[src/rtl/t02_mem_pkg.sv]
// Shared types and defaults for the multi-channel memory request arbiter.
// States, default widths and conventional channel indices.
package t02_mem_pkg;

  typedef enum logic [1:0] {
    IDLE  = 2'd0,
    ISSUE = 2'd1,
    WAIT  = 2'd2,
    DONE  = 2'd3
  } state_t;

  localparam int DEF_NUM_CH = 2;
  localparam int DEF_ADDR_W = 32;
  localparam int DEF_DATA_W = 32;

  localparam int CH_IFETCH = 0;
  localparam int CH_DATA   = 1;

endpackage

[src/rtl/t02_arb_select.sv]
// Combinational winner select for the memory arbiter.
// T02_MEM_ARB_ROUND_ROBIN_EN selects round-robin; otherwise index 0 wins.
module t02_arb_select
  import t02_mem_pkg::*;
#(
  parameter int NUM_CH = DEF_NUM_CH,
  parameter int IDX_W  = $clog2(NUM_CH)
) (
  input  logic [NUM_CH-1:0] i_req,
  input  logic [IDX_W-1:0]  i_ptr,
  input  logic              i_enable,
  output logic [IDX_W-1:0]  o_idx,
  output logic              o_valid
);

  always_comb begin
    o_valid = i_enable && (|i_req);
    o_idx   = '0;
`ifdef T02_MEM_ARB_ROUND_ROBIN_EN
    // Walk offsets high to low so the nearest requester after i_ptr wins.
    for (int k = NUM_CH - 1; k >= 0; k--) begin
      int j;
      j = int'(i_ptr) + k;
      if (j >= NUM_CH) j = j - NUM_CH;
      if (i_req[IDX_W'(j)]) o_idx = IDX_W'(j);
    end
`else
    for (int k = NUM_CH - 1; k >= 0; k--) begin
      if (i_req[IDX_W'(k)]) o_idx = IDX_W'(k);
    end
`endif
  end

`ifndef T02_MEM_ARB_ROUND_ROBIN_EN
  logic w_unused_ptr;
  assign w_unused_ptr = ^i_ptr;
`endif

endmodule

[src/rtl/t02_mem_arbiter.sv]
// NUM_CH-way memory request arbiter onto one RAM port, one access in flight.
// Define T02_MEM_ARB_ROUND_ROBIN_EN for round-robin instead of fixed priority.
module t02_mem_arbiter
  import t02_mem_pkg::*;
#(
  parameter int NUM_CH = DEF_NUM_CH,
  parameter int ADDR_W = DEF_ADDR_W,
  parameter int DATA_W = DEF_DATA_W
) (
  input  logic                           clk,
  input  logic                           rst,
  input  logic                           enable,
  input  logic [NUM_CH-1:0]              ch_req,
  input  logic [NUM_CH-1:0]              ch_wen,
  input  logic [NUM_CH-1:0][ADDR_W-1:0]  ch_addr,
  input  logic [NUM_CH-1:0][DATA_W-1:0]  ch_wdata,
  output logic [NUM_CH-1:0]              ch_ready,
  output logic [DATA_W-1:0]              ch_rdata,
  output logic [$clog2(NUM_CH)-1:0]      grant_id,
  output logic                           arb_busy,
  output logic [ADDR_W-1:0]              ramaddr,
  output logic [DATA_W-1:0]              ramstore,
  output logic                           Ren,
  output logic                           Wen,
  input  logic [DATA_W-1:0]              ramload,
  input  logic                           busy_o
);

  localparam int IDX_W = $clog2(NUM_CH);

  state_t              r_state;
  logic [IDX_W-1:0]    r_gid;
  logic                r_wflag;
  logic [ADDR_W-1:0]   r_ramaddr;
  logic [DATA_W-1:0]   r_ramstore;
  logic                r_ren;
  logic                r_wen;
  logic [NUM_CH-1:0]   r_ready;
  logic [DATA_W-1:0]   r_rdata;
  logic                r_busy;

  logic [IDX_W-1:0]    w_ptr;
  logic [IDX_W-1:0]    w_idx;
  logic                w_valid;

`ifdef T02_MEM_ARB_ROUND_ROBIN_EN
  logic [IDX_W-1:0]    r_ptr;
  assign w_ptr = r_ptr;
`else
  assign w_ptr = '0;
`endif

  t02_arb_select #(
    .NUM_CH (NUM_CH),
    .IDX_W  (IDX_W)
  ) u_sel (
    .i_req    (ch_req),
    .i_ptr    (w_ptr),
    .i_enable (enable),
    .o_idx    (w_idx),
    .o_valid  (w_valid)
  );

  // Strobes and ready are registered one state ahead so they line up
  // with ISSUE and DONE respectively.
  always_ff @(posedge clk) begin
    if (rst) begin
      r_state    <= IDLE;
      r_gid      <= '0;
      r_wflag    <= 1'b0;
      r_ramaddr  <= '0;
      r_ramstore <= '0;
      r_ren      <= 1'b0;
      r_wen      <= 1'b0;
      r_ready    <= '0;
      r_rdata    <= '0;
      r_busy     <= 1'b0;
`ifdef T02_MEM_ARB_ROUND_ROBIN_EN
      r_ptr      <= '0;
`endif
    end else begin
      r_ren   <= 1'b0;
      r_wen   <= 1'b0;
      r_ready <= '0;
      unique case (r_state)
        IDLE: begin
          if (w_valid) begin
            r_gid      <= w_idx;
            r_ramaddr  <= ch_addr[w_idx];
            r_ramstore <= ch_wdata[w_idx];
            r_wflag    <= ch_wen[w_idx];
            r_ren      <= ~ch_wen[w_idx];
            r_wen      <= ch_wen[w_idx];
            r_busy     <= 1'b1;
            r_state    <= ISSUE;
          end
        end
        ISSUE: r_state <= WAIT;
        WAIT: begin
          if (!busy_o) begin
            if (!r_wflag) r_rdata <= ramload;
            r_ready <= NUM_CH'(1) << r_gid;
            r_state <= DONE;
          end
        end
        DONE: begin
          r_busy  <= 1'b0;
          r_state <= IDLE;
`ifdef T02_MEM_ARB_ROUND_ROBIN_EN
          r_ptr <= (r_gid == IDX_W'(NUM_CH - 1)) ? '0 : r_gid + 1'b1;
`endif
        end
      endcase
    end
  end

  assign ch_ready = r_ready;
  assign ch_rdata = r_rdata;
  assign grant_id = r_gid;
  assign arb_busy = r_busy;
  assign ramaddr  = r_ramaddr;
  assign ramstore = r_ramstore;
  assign Ren      = r_ren;
  assign Wen      = r_wen;

endmodule

[config.mk]
export PLATFORM = ihp-sg13g2
export DESIGN_NAME = t02_mem_arbiter
export DESIGN_NICKNAME = d
export VERILOG_FILES = /design/src/rtl/t02_mem_pkg.sv /design/src/rtl/t02_arb_select.sv /design/src/rtl/t02_mem_arbiter.sv
export SDC_FILE = /design/constraint.sdc
export NUM_CORES = 1
export LEC_CHECK = 0
export BUFFER_PORTS_ARGS = -buffer_cell sg13g2_buf_2
export CORE_MARGIN = 35
export CORE_UTILIZATION = 40
export CTS_BUF_LIST = sg13g2_buf_8
export CTS_CLUSTER_SIZE = 7
export DETAILED_ROUTE_END_ITERATION = 8
export PLACE_DENSITY = 0.77
export SYNTH_ARGS = -nofsm -noshare
export SYNTH_HDL_FRONTEND = slang
export SYNTH_SLANG_ARGS = --single-unit
[constraint.sdc]
create_clock -name clk -period 1.23 [get_ports clk]
set_input_delay 0.0615 -clock clk [delete_from_list [all_inputs] [get_ports clk]]
set_output_delay 0.0615 -clock clk [all_outputs]
set_load 0.05 [all_outputs]
Word level (Yosys, flattened, before mapping)
Index checks and enable logic that the tools add are counted.
{ "word_totals": {"regBits": 103, "in_bits": 168, "out_inout_bits": 102, "wordCells": 35} }
{ "op_classes": {"n_eq_ne": 5, "muxes": 5, "n_bitwise": 6, "n_reduce_logical": 10} }
{ "op_table": {"columns": ["cell", "n"], "rows": [
  ["$pmux W2 S4", 1],
  ["$not A1 Y1", 6],
  ["$reduce_and A2 Y1", 3],
  ["$reduce_or A3 Y1", 2],
  ["$eq A2 B2 Y1 const B", 2],
  ["$mux W2", 2],
  ["$reduce_and A3 Y1", 1],
  ["$eq A2 B1 Y1 const B", 1],
  ["$logic_not A2 Y1", 1],
  ["$ne A2 B1 Y1 const B", 1],
  ["$ne A2 B2 Y1 const B", 1],
  ["$pmux W1 S2", 1],
  ["$reduce_bool A2 Y1", 1],
  ["$reduce_or A2 Y1", 1],
  ["$logic_and A1 B1 Y1", 1],
  ["$mux W1", 1]
]} }

Depth between registers and ports, before layout
Gate-level depths: netlist of run 1.
{ "depth": {"word_depth": 4, "ltp_mapped": 7, "depth_no_buf": 3} }

By module
Synthesis of run 1 repeated with hierarchy kept, for this count alone.
{ "unflattened": {"cells_unflattened": 532, "area_unflattened_um2": 9803.2} }
{ "modules_own_cells": {"columns": ["module", "instances", "cells_per_inst", "area_per_inst_um2", "seq_area_each_um2"], "rows": [
  ["t02_mem_arbiter", 1, 528, 9774.1, 5143.8],
  ["t02_arb_select", 1, 4, 29.0, 0.0]
]} }

Worst setup path before layout of run 1
No wires, ideal clock.
{ "synth_path": {"path_type": "flip-flop to flip-flop", "start": "register r_state[1]", "end": "register r_ramaddr[21], in the netlist ramaddr[21]", "setup_ns": 0.122, "t_arrival_ns": 0.784, "t_required_ns": 1.108, "setup_slack_ns": 0.324, "path_stages_with_launch": 7, "period_less_slack_ns": 0.906, "cell_sequence": "dfrbpq_1 nor2b_2 and3_1 buf_8 buf_16 buf_16 mux2_1"} }
{ "synth_between": {"elab_chain_len": 2} }
{ "synth_rtl": {"columns": ["element", "line_no", "rtl"], "rows": [
  ["start, declared", "t02_mem_arbiter.sv:31", "state_t r_state;"],
  ["start signal, assigned", "t02_mem_arbiter.sv:68", "r_state <= IDLE;"],
  ["start signal, assigned", "t02_mem_arbiter.sv:95", "r_state <= ISSUE;"],
  ["start signal, assigned", "t02_mem_arbiter.sv:98", "ISSUE: r_state <= WAIT;"],
  ["$logic_not A2 Y1", "t02_mem_arbiter.sv:85", "unique case (r_state)"],
  ["$reduce_and A2 Y1 (no line)", null, null],
  ["end signal, assigned", "t02_mem_arbiter.sv:89", "r_ramaddr <= ch_addr[w_idx];"],
  ["end, declared", "t02_mem_arbiter.sv:34", "logic [ADDR_W-1:0] r_ramaddr;"]
]} }
No other way between the ends.
A chain may end at the register's enable or synchronous reset.

Worst setup path after layout of run 1
{ "layout_path": {"start": "register r_state[1]", "end": "register r_rdata[18], in the netlist ch_rdata[18]"} }
{ "layout_between": {"elab_chain_len": 2} }
{ "layout_rtl": {"columns": ["element", "line_no", "rtl"], "rows": [
  ["$eq A2 B2 Y1", "t02_mem_arbiter.sv:85", null],
  ["$reduce_and A3 Y1 (no line)", null, null],
  ["end signal, assigned", "t02_mem_arbiter.sv:101", "if (!r_wflag) r_rdata <= ramload;"],
  ["end, declared", "t02_mem_arbiter.sv:39", "logic [DATA_W-1:0] r_rdata;"]
]} }
No other way between the ends.

==> results of run 1 <==
[cells in the final DEF, fill, tap and decap left out, drive strengths merged]
| cell | n |
|---|---|
| a21oi | 32 |
| and2 | 2 |
| and3 | 1 |
| buf | 282 |
| dfrbpq | 103 |
| dlygate4sd3 | 14 |
| inv | 11 |
| mux2 | 64 |
| nand2b | 4 |
| nand3 | 33 |
| nand4 | 1 |
| nor2 | 4 |
| nor2b | 130 |
| o21ai | 34 |
| or2 | 2 |
| tiehi | 103 |
| tielo | 2 |
| xnor2 | 1 |
[area by class of cell]
type	count	area, um2	area share
Clock inverter	9	49.0	0.00397
Clock buffer	17	401	0.0325
Tie cell	105	762	0.0618
Sequential cell	103	5050	0.409
Inverter	2	10.9	0.000882
Timing Repair Buffer	279	2680	0.217
Multi-Input combinational cell	308	3390	0.275
[power groups by stage]
stage          Sequential (uW)  Combinational (uW)  Clock [uW]
4_1_cts                   4890                1360        1910
3_3_place_gp              4920                1310           0
5_1_grt                   4900                1440        2010
3_5_place_dp              4930                1330           0
6_report                  4880                1350        1840
2_1_floorplan             5250                 664           0
[logic make-up (layout without fill, tap and decap cells)]
group	count (synthesis)	after routing	synth area share
multiplexers	64	64	0.129
AO/OA/AOI/OAI	66	66	0.0659
AND/OR/NAND/NOR	177	177	0.177
XOR/XNOR	1	1	0.00160
other	2	105	0.00160
flip-flops	103	103	0.555
buffers and inverters	46	307	0.0700
[stage by stage]
stage | area [um2] | hold WS [ns]
4_1_cts | 12300 | 0.00236
2_1_floorplan | 9840 | 0.117
3_5_place_dp | 11700 | 0.205
3_3_place_gp | 11700 | 0.204
5_1_grt | 12300 | 0.00196
6_report | 12300 | 0.0130
[layer usage]
layer,part of all wire,routed length [um],vias up
Metal2,0.56,12900,1802
Metal5,0,0,-
Metal4,0.0094,218,0
Metal1,-,-,2225
Metal3,0.43,9930,34
[worst max-delay path, cell delays in order, from the launching register on]
cell,delay (ns)
dfrbpq_1,0.24
nor2b_1,0.25
buf_2,0.19
buf_8,0.10
nand3_1,0.10
a21oi_1,0.08
[timing repair]
| action | CTS | global route |
|---|---|---|
| hold endpoints to repair | 14 | 0 |
| endpoints found under the setup margin | 0 | 0 |
| hold buffers | 14 | 0 |
[worst min-delay path by stage]
stage / start / endpoint / slack [ns]
6_report: ramload[2] / ch_rdata[2]$_SDFFE_PP0P_ / 0.01
3_5_place_dp: ch_wen[0] / Ren$_SDFF_PP0_ / 0.20
2_1_floorplan: ch_wen[0] / Ren$_SDFF_PP0_ / 0.12
4_1_cts: ramload[29] / ch_rdata[29]$_SDFFE_PP0P_ / 0.002
3_3_place_gp: ch_wen[0] / Ren$_SDFF_PP0_ / 0.20
5_1_grt: ramload[29] / ch_rdata[29]$_SDFFE_PP0P_ / 0.002
[registers in the layout, summed over array words and instances (netlist names)]
signal / cells
r_state: 2
Wen: 1
ch_ready: 1
ramstore: 32
ch_rdata: 32
arb_busy: 1
ramaddr: 32
r_wflag: 1
Ren: 1
==> flow_summary_export.csv, run 1 <==
group,metric,value,unit
placed_design,preCtsSetupSlack,0.131,ns
power_and_ir_drop,pwr-share-comb,0.167,
critical_path,crit_fanout,8,
grt,metal3_usage,0.0963,
grt,use_metal2,0.156,
critical_path,r2r-start,"r_state[1]$_SDFFE_PP0P_",
layout,drive_gt1_frac,0.299,
synth,synth_common_cells,"nor2b_1, dfrbpq_1, mux2_1",
clocking,cts_setup_buffers,0,
power_and_ir_drop,switching_share,0.204,
clocking,cts_root_buf,"buf_8",
synth,seq_area_frac_synth,0.555,
hold_path,hold_depth,3,
clocking,htreeDepth,4,
floorplan,die_w,221,um
grt,grt_max_degree,17,
clocking,cts_resized,0,
synth,synth_area,0.00909,mm2
sta,setup_tns,0,ns
critical_path,startpoint,"r_state[1]$_SDFFE_PP0P_",
floorplan,die_h,221,um
critical_path,worstSetupPathType,"reg -> reg",
grt,grt_first_pass_wirelength,32500,um
critical_path,r2r_end,"ch_rdata[18]$_SDFFE_PP0P_",
power_and_ir_drop,total_power,8080,uW
clocking,cts.path.max_buffers,2,
sta,worst_clock_skew,0.00468,ns
clocking,numCtsBuffers,17,
critical_path,critPathRequiredTime,1.33,ns
floorplan,rows,39,
floorplan,start_util,0.409,
critical_path,r2r_slack,0.15,ns
layout,fillers,1234,
power_and_ir_drop,pwr-share-clk,0.228,
sta,rsz0062_at_grt,"false",
sta,finalMaxSlewViolations,0,
layout,final_util,0.555,
layout,num-nets-final,984,
synth,syn_inst,459,
synth,yosys.cell_types.count,24,
critical_path,critical_path.endpoint,"ch_rdata[18]$_SDFFE_PP0P_",
synth,yosysWarningCount,1,
clocking,clkSlewWorstSetupHoldPaths,0.03,ns
placed_design,post-place-cells,783,
synth,synth.top_cell.area_share,0.555,
critical_path,critPathLaunchType,"register",
power_and_ir_drop,p_leak,0.691,uW
placed_design,hpwl,19500,um
sta,slew_headroom,0.904,
drt,drc_errors,0,
sta,drv_fanout,1,
clocking,cts.sinks,103,
drt,wirelength,23100,um
critical_path,worstRegToRegCells,5,
hold_path,hold_path_class,"in -> reg",
sta,period_share,0.880,
power_and_ir_drop,sequentialPowerShare,0.604,
grt,grt_usage,0.0616,
drt,wl_per_cell,28.1,um
grt,busiest_layer,"Metal2",
floorplan,core,0.0222,mm2
sta,fmax,0.924,GHz
placed_design,gp_routability_congestion,0.573,
grt,grt.overflow.total,0,
grt,grt_pass1_vias,4300,
outcome,violations,"max-fanout violations",
critical_path,endpoint_kind,"register",
sta,tightest_slew,0.242,ns
synth,avgSynthCellArea,19.8,um2
drt,detail_route.vias_per_cell,4.93,
power_and_ir_drop,peakVddDrop,0.00725,V
sta,period_minus_slack,1.08,ns
critical_path,critical_path_arrival,1.18,ns
sta,setup_viol,0,
synth,synth_most_common_cell,"nor2b_1",
power_and_ir_drop,switchingPower,1650,uW
outcome,status,"complete, but fails checks",
clocking,insertion_delay,0.23,ns
sta,hold_violations,0,
grt,grtUsagemetal4,0,
sta,setup_slack,0.147,ns
power_and_ir_drop,power_density,655,mW/mm2
floorplan,die-area,0.0487,mm2
placed_design,io_buffer_count,202,
layout,syn2layout_area_growth,35.7,%
layout,num_antenna_cells,0,
drt,drtIter0Drc,152,
grt,grt_antenna_before_repair,0,
drt,first_pass_iters,4,
floorplan,n_tap_cell,0,
synth,ys_ff_latch,103,
power_and_ir_drop,p_int,6430,uW
clocking,tritoncts,"built",
job,maxCapViolations,0,
floorplan,pin_count,270,
drt,drtAntennaViolNets,0,
synth,synth.area.top_cells,"dfrbpq_1, nor2b_1, mux2_1",
layout,final_cells,823,
synth,synth_flop_cell,"dfrbpq_1",
synth,yosys.area.top_type,"dfrbpq_1",
drt,vias,4061,
Note: power is estimated with default switching activity, not from simulation.
==> inputs of run 2 (changes only) <==
--- a/config.mk
+++ b/config.mk
@@ -7,11 +7,11 @@
 export LEC_CHECK = 0
 export BUFFER_PORTS_ARGS = -buffer_cell sg13g2_buf_2
 export CORE_MARGIN = 35
-export CORE_UTILIZATION = 40
+export CORE_UTILIZATION = 48
 export CTS_BUF_LIST = sg13g2_buf_8
 export CTS_CLUSTER_SIZE = 7
 export DETAILED_ROUTE_END_ITERATION = 8
-export PLACE_DENSITY = 0.77
+export PLACE_DENSITY = 0.89
 export SYNTH_ARGS = -nofsm -noshare
 export SYNTH_HDL_FRONTEND = slang
 export SYNTH_SLANG_ARGS = --single-unit
==> run 2 against run 1 <==
Net effect: the run still ends with max-fanout violations unresolved; sequential cell count is the same; worst setup slack got worse by 0.074 ns; total power decreased by 0.28%; register-to-register slack worse by 0.07 ns; die area fell by 12%; count of clock-buffer cells in the layout unchanged; non-clock buffer count fell by 10; highest routed layer is now Metal5.
==> flow_summary_export.csv, run 2 (synthesis gave the netlist of run 1 again) <==
group,metric,value,unit
outcome,status,"complete, but fails checks",
outcome,violations,"max-fanout violations",
critical_path,crit_fanout,8,
clocking,insertion_delay,0.23,ns
drt,detail_route.vias_per_cell,5.11,
hold_path,hold_path_class,"in -> reg",
layout,multi_input_area,0.00340,mm2
sta,setup_viol,0,
layout,layout_common_cells,"buf_2, nor2b_1, dfrbpq_1, tiehi, mux2_1",
floorplan,die_h,208,um
drt,first_pass_iters,4,
placed_design,hpwl,20500,um
clocking,numCtsBuffers,17,
layout,final_common_cell,"buf_2",
drt,drc_errors,0,
drt,drtIter0Drc,230,
floorplan,pin_count,270,
layout,drive_gt1_frac,0.299,
power_and_ir_drop,power_density,662,mW/mm2
placed_design,gp_routability_congestion,0.592,
layout,seq_area,0.00505,mm2
floorplan,die_w,208,um
layout,num_antenna_cells,0,
grt,grt_first_pass_wirelength,33600,um
grt,grt_usage,0.0721,
sta,rsz0062_at_grt,"false",
layout,fillers,896,
critical_path,critPathRequiredTime,1.34,ns
sta,tightest_slew,0.215,ns
layout,syn2layout_area_growth,33.8,%
sta,worst_clock_skew,0.00597,ns
floorplan,core,0.0182,mm2
clocking,cts_root_buf,"buf_8",
clocking,cts.path.max_buffers,2,
sta,slew_headroom,0.914,
clocking,cts.sinks,103,
drt,wirelength,23900,um
power_and_ir_drop,peakVddDrop,0.00766,V
floorplan,n_tap_cell,0,
critical_path,worstSetupPathType,"reg -> reg",
sta,finalMaxSlewViolations,0,
grt,grt_pass1_vias,4228,
placed_design,io_buffer_count,202,
drt,drtAntennaViolNets,0,
drt,wl_per_cell,29.4,um
layout,num-nets-final,974,
floorplan,start_util,0.501,
sta,setup_tns,0,ns
placed_design,place_area,0.0116,mm2
sta,hold_violations,0,
sta,fmax,0.864,GHz
grt,grt_antenna_before_repair,0,
job,maxCapViolations,0,
grt,grt.overflow.total,0,
critical_path,endpoint_kind,"register",
clocking,clkSlewWorstSetupHoldPaths,0.03,ns
grt,grt_max_degree,17,
sta,period_share,0.941,
layout,design_area,0.0122,mm2
critical_path,critical_path_arrival,1.27,ns
clocking,tritoncts,"built",
floorplan,die-area,0.0431,mm2
sta,period_minus_slack,1.16,ns
floorplan,rows,35,
clocking,htreeDepth,4,
power_and_ir_drop,p_leak,0.452,uW
critical_path,critPathLaunchType,"register",
sta,drv_fanout,1,
clocking,cts_setup_buffers,0,
drt,vias,4151,
run 2: per-stage QoR:
step	util	hold slack [ns]	cells	total power, uW	setup slack (ns)
final	0.670	0.0159	813	8060	0.0729
after detailed placement	0.637	0.199	779	6250	-0.00839
after floorplan	-	0.117	562	5910	0.324
after CTS	0.667	0.000704	810	8110	0.0467
after global placement	0.636	0.195	777	6200	0.123
after global routing	0.670	0.00128	813	8330	0.0173
run 2: layout make-up:
cell class | count | area share
multi-input combinational | 308 | 0.279
inverter | 2 | 0.000895
clock buffer | 17 | 0.0330
tie | 105 | 0.0627
sequential | 103 | 0.415
timing repair buffer | 269 | 0.205
clock inverter | 9 | 0.00403
run 2: worst paths after layout:
path	start	to	slack, ns	cells after the start
setup / recovery	r_state[1]$_SDFFE_PP0P_	ramaddr[10]$_SDFFE_PP0P_	0.07	6
hold / removal	ramload[25]	ch_rdata[25]$_SDFFE_PP0P_	0.02	3
setup reg to reg	r_state[1]$_SDFFE_PP0P_	ramaddr[10]$_SDFFE_PP0P_	0.07	6
hold reg to reg	ch_rdata[10]$_SDFFE_PP0P_	ch_rdata[10]$_SDFFE_PP0P_	0.31	2
run 2: repair_timing:
action | 4_1_cts | 5_1_grt
endpoints found under the hold margin | 5 | 3
hold buffers | 5 | 3
resized for setup | 1 | 2
setup endpoints to repair | 5 | 4
run 2: power breakdown:
group	internal (uW)	switching [uW]	total [uW]
clock	1030	805	1830
sequential	4810	74.0	4890
combinational	563	772	1340
total	6410	1650	8060
run 2: metal layers:
metal / wire, um / up-vias / GRT usage
Metal1: - / 2204 / -
Metal2: 14200 / 1854 / 0.201
Metal3: 9020 / 91 / 0.0978
Metal4: 722 / 2 / 0.00112
Metal5: 10 / - / 0
run 2: worst max-delay path: stages (launching register included):
cell,delay (ns)
dfrbpq_1,0.22
nor2b_2,0.09
and3_1,0.19
buf_8,0.11
buf_4,0.09
buf_2,0.15
mux2_2,0.21
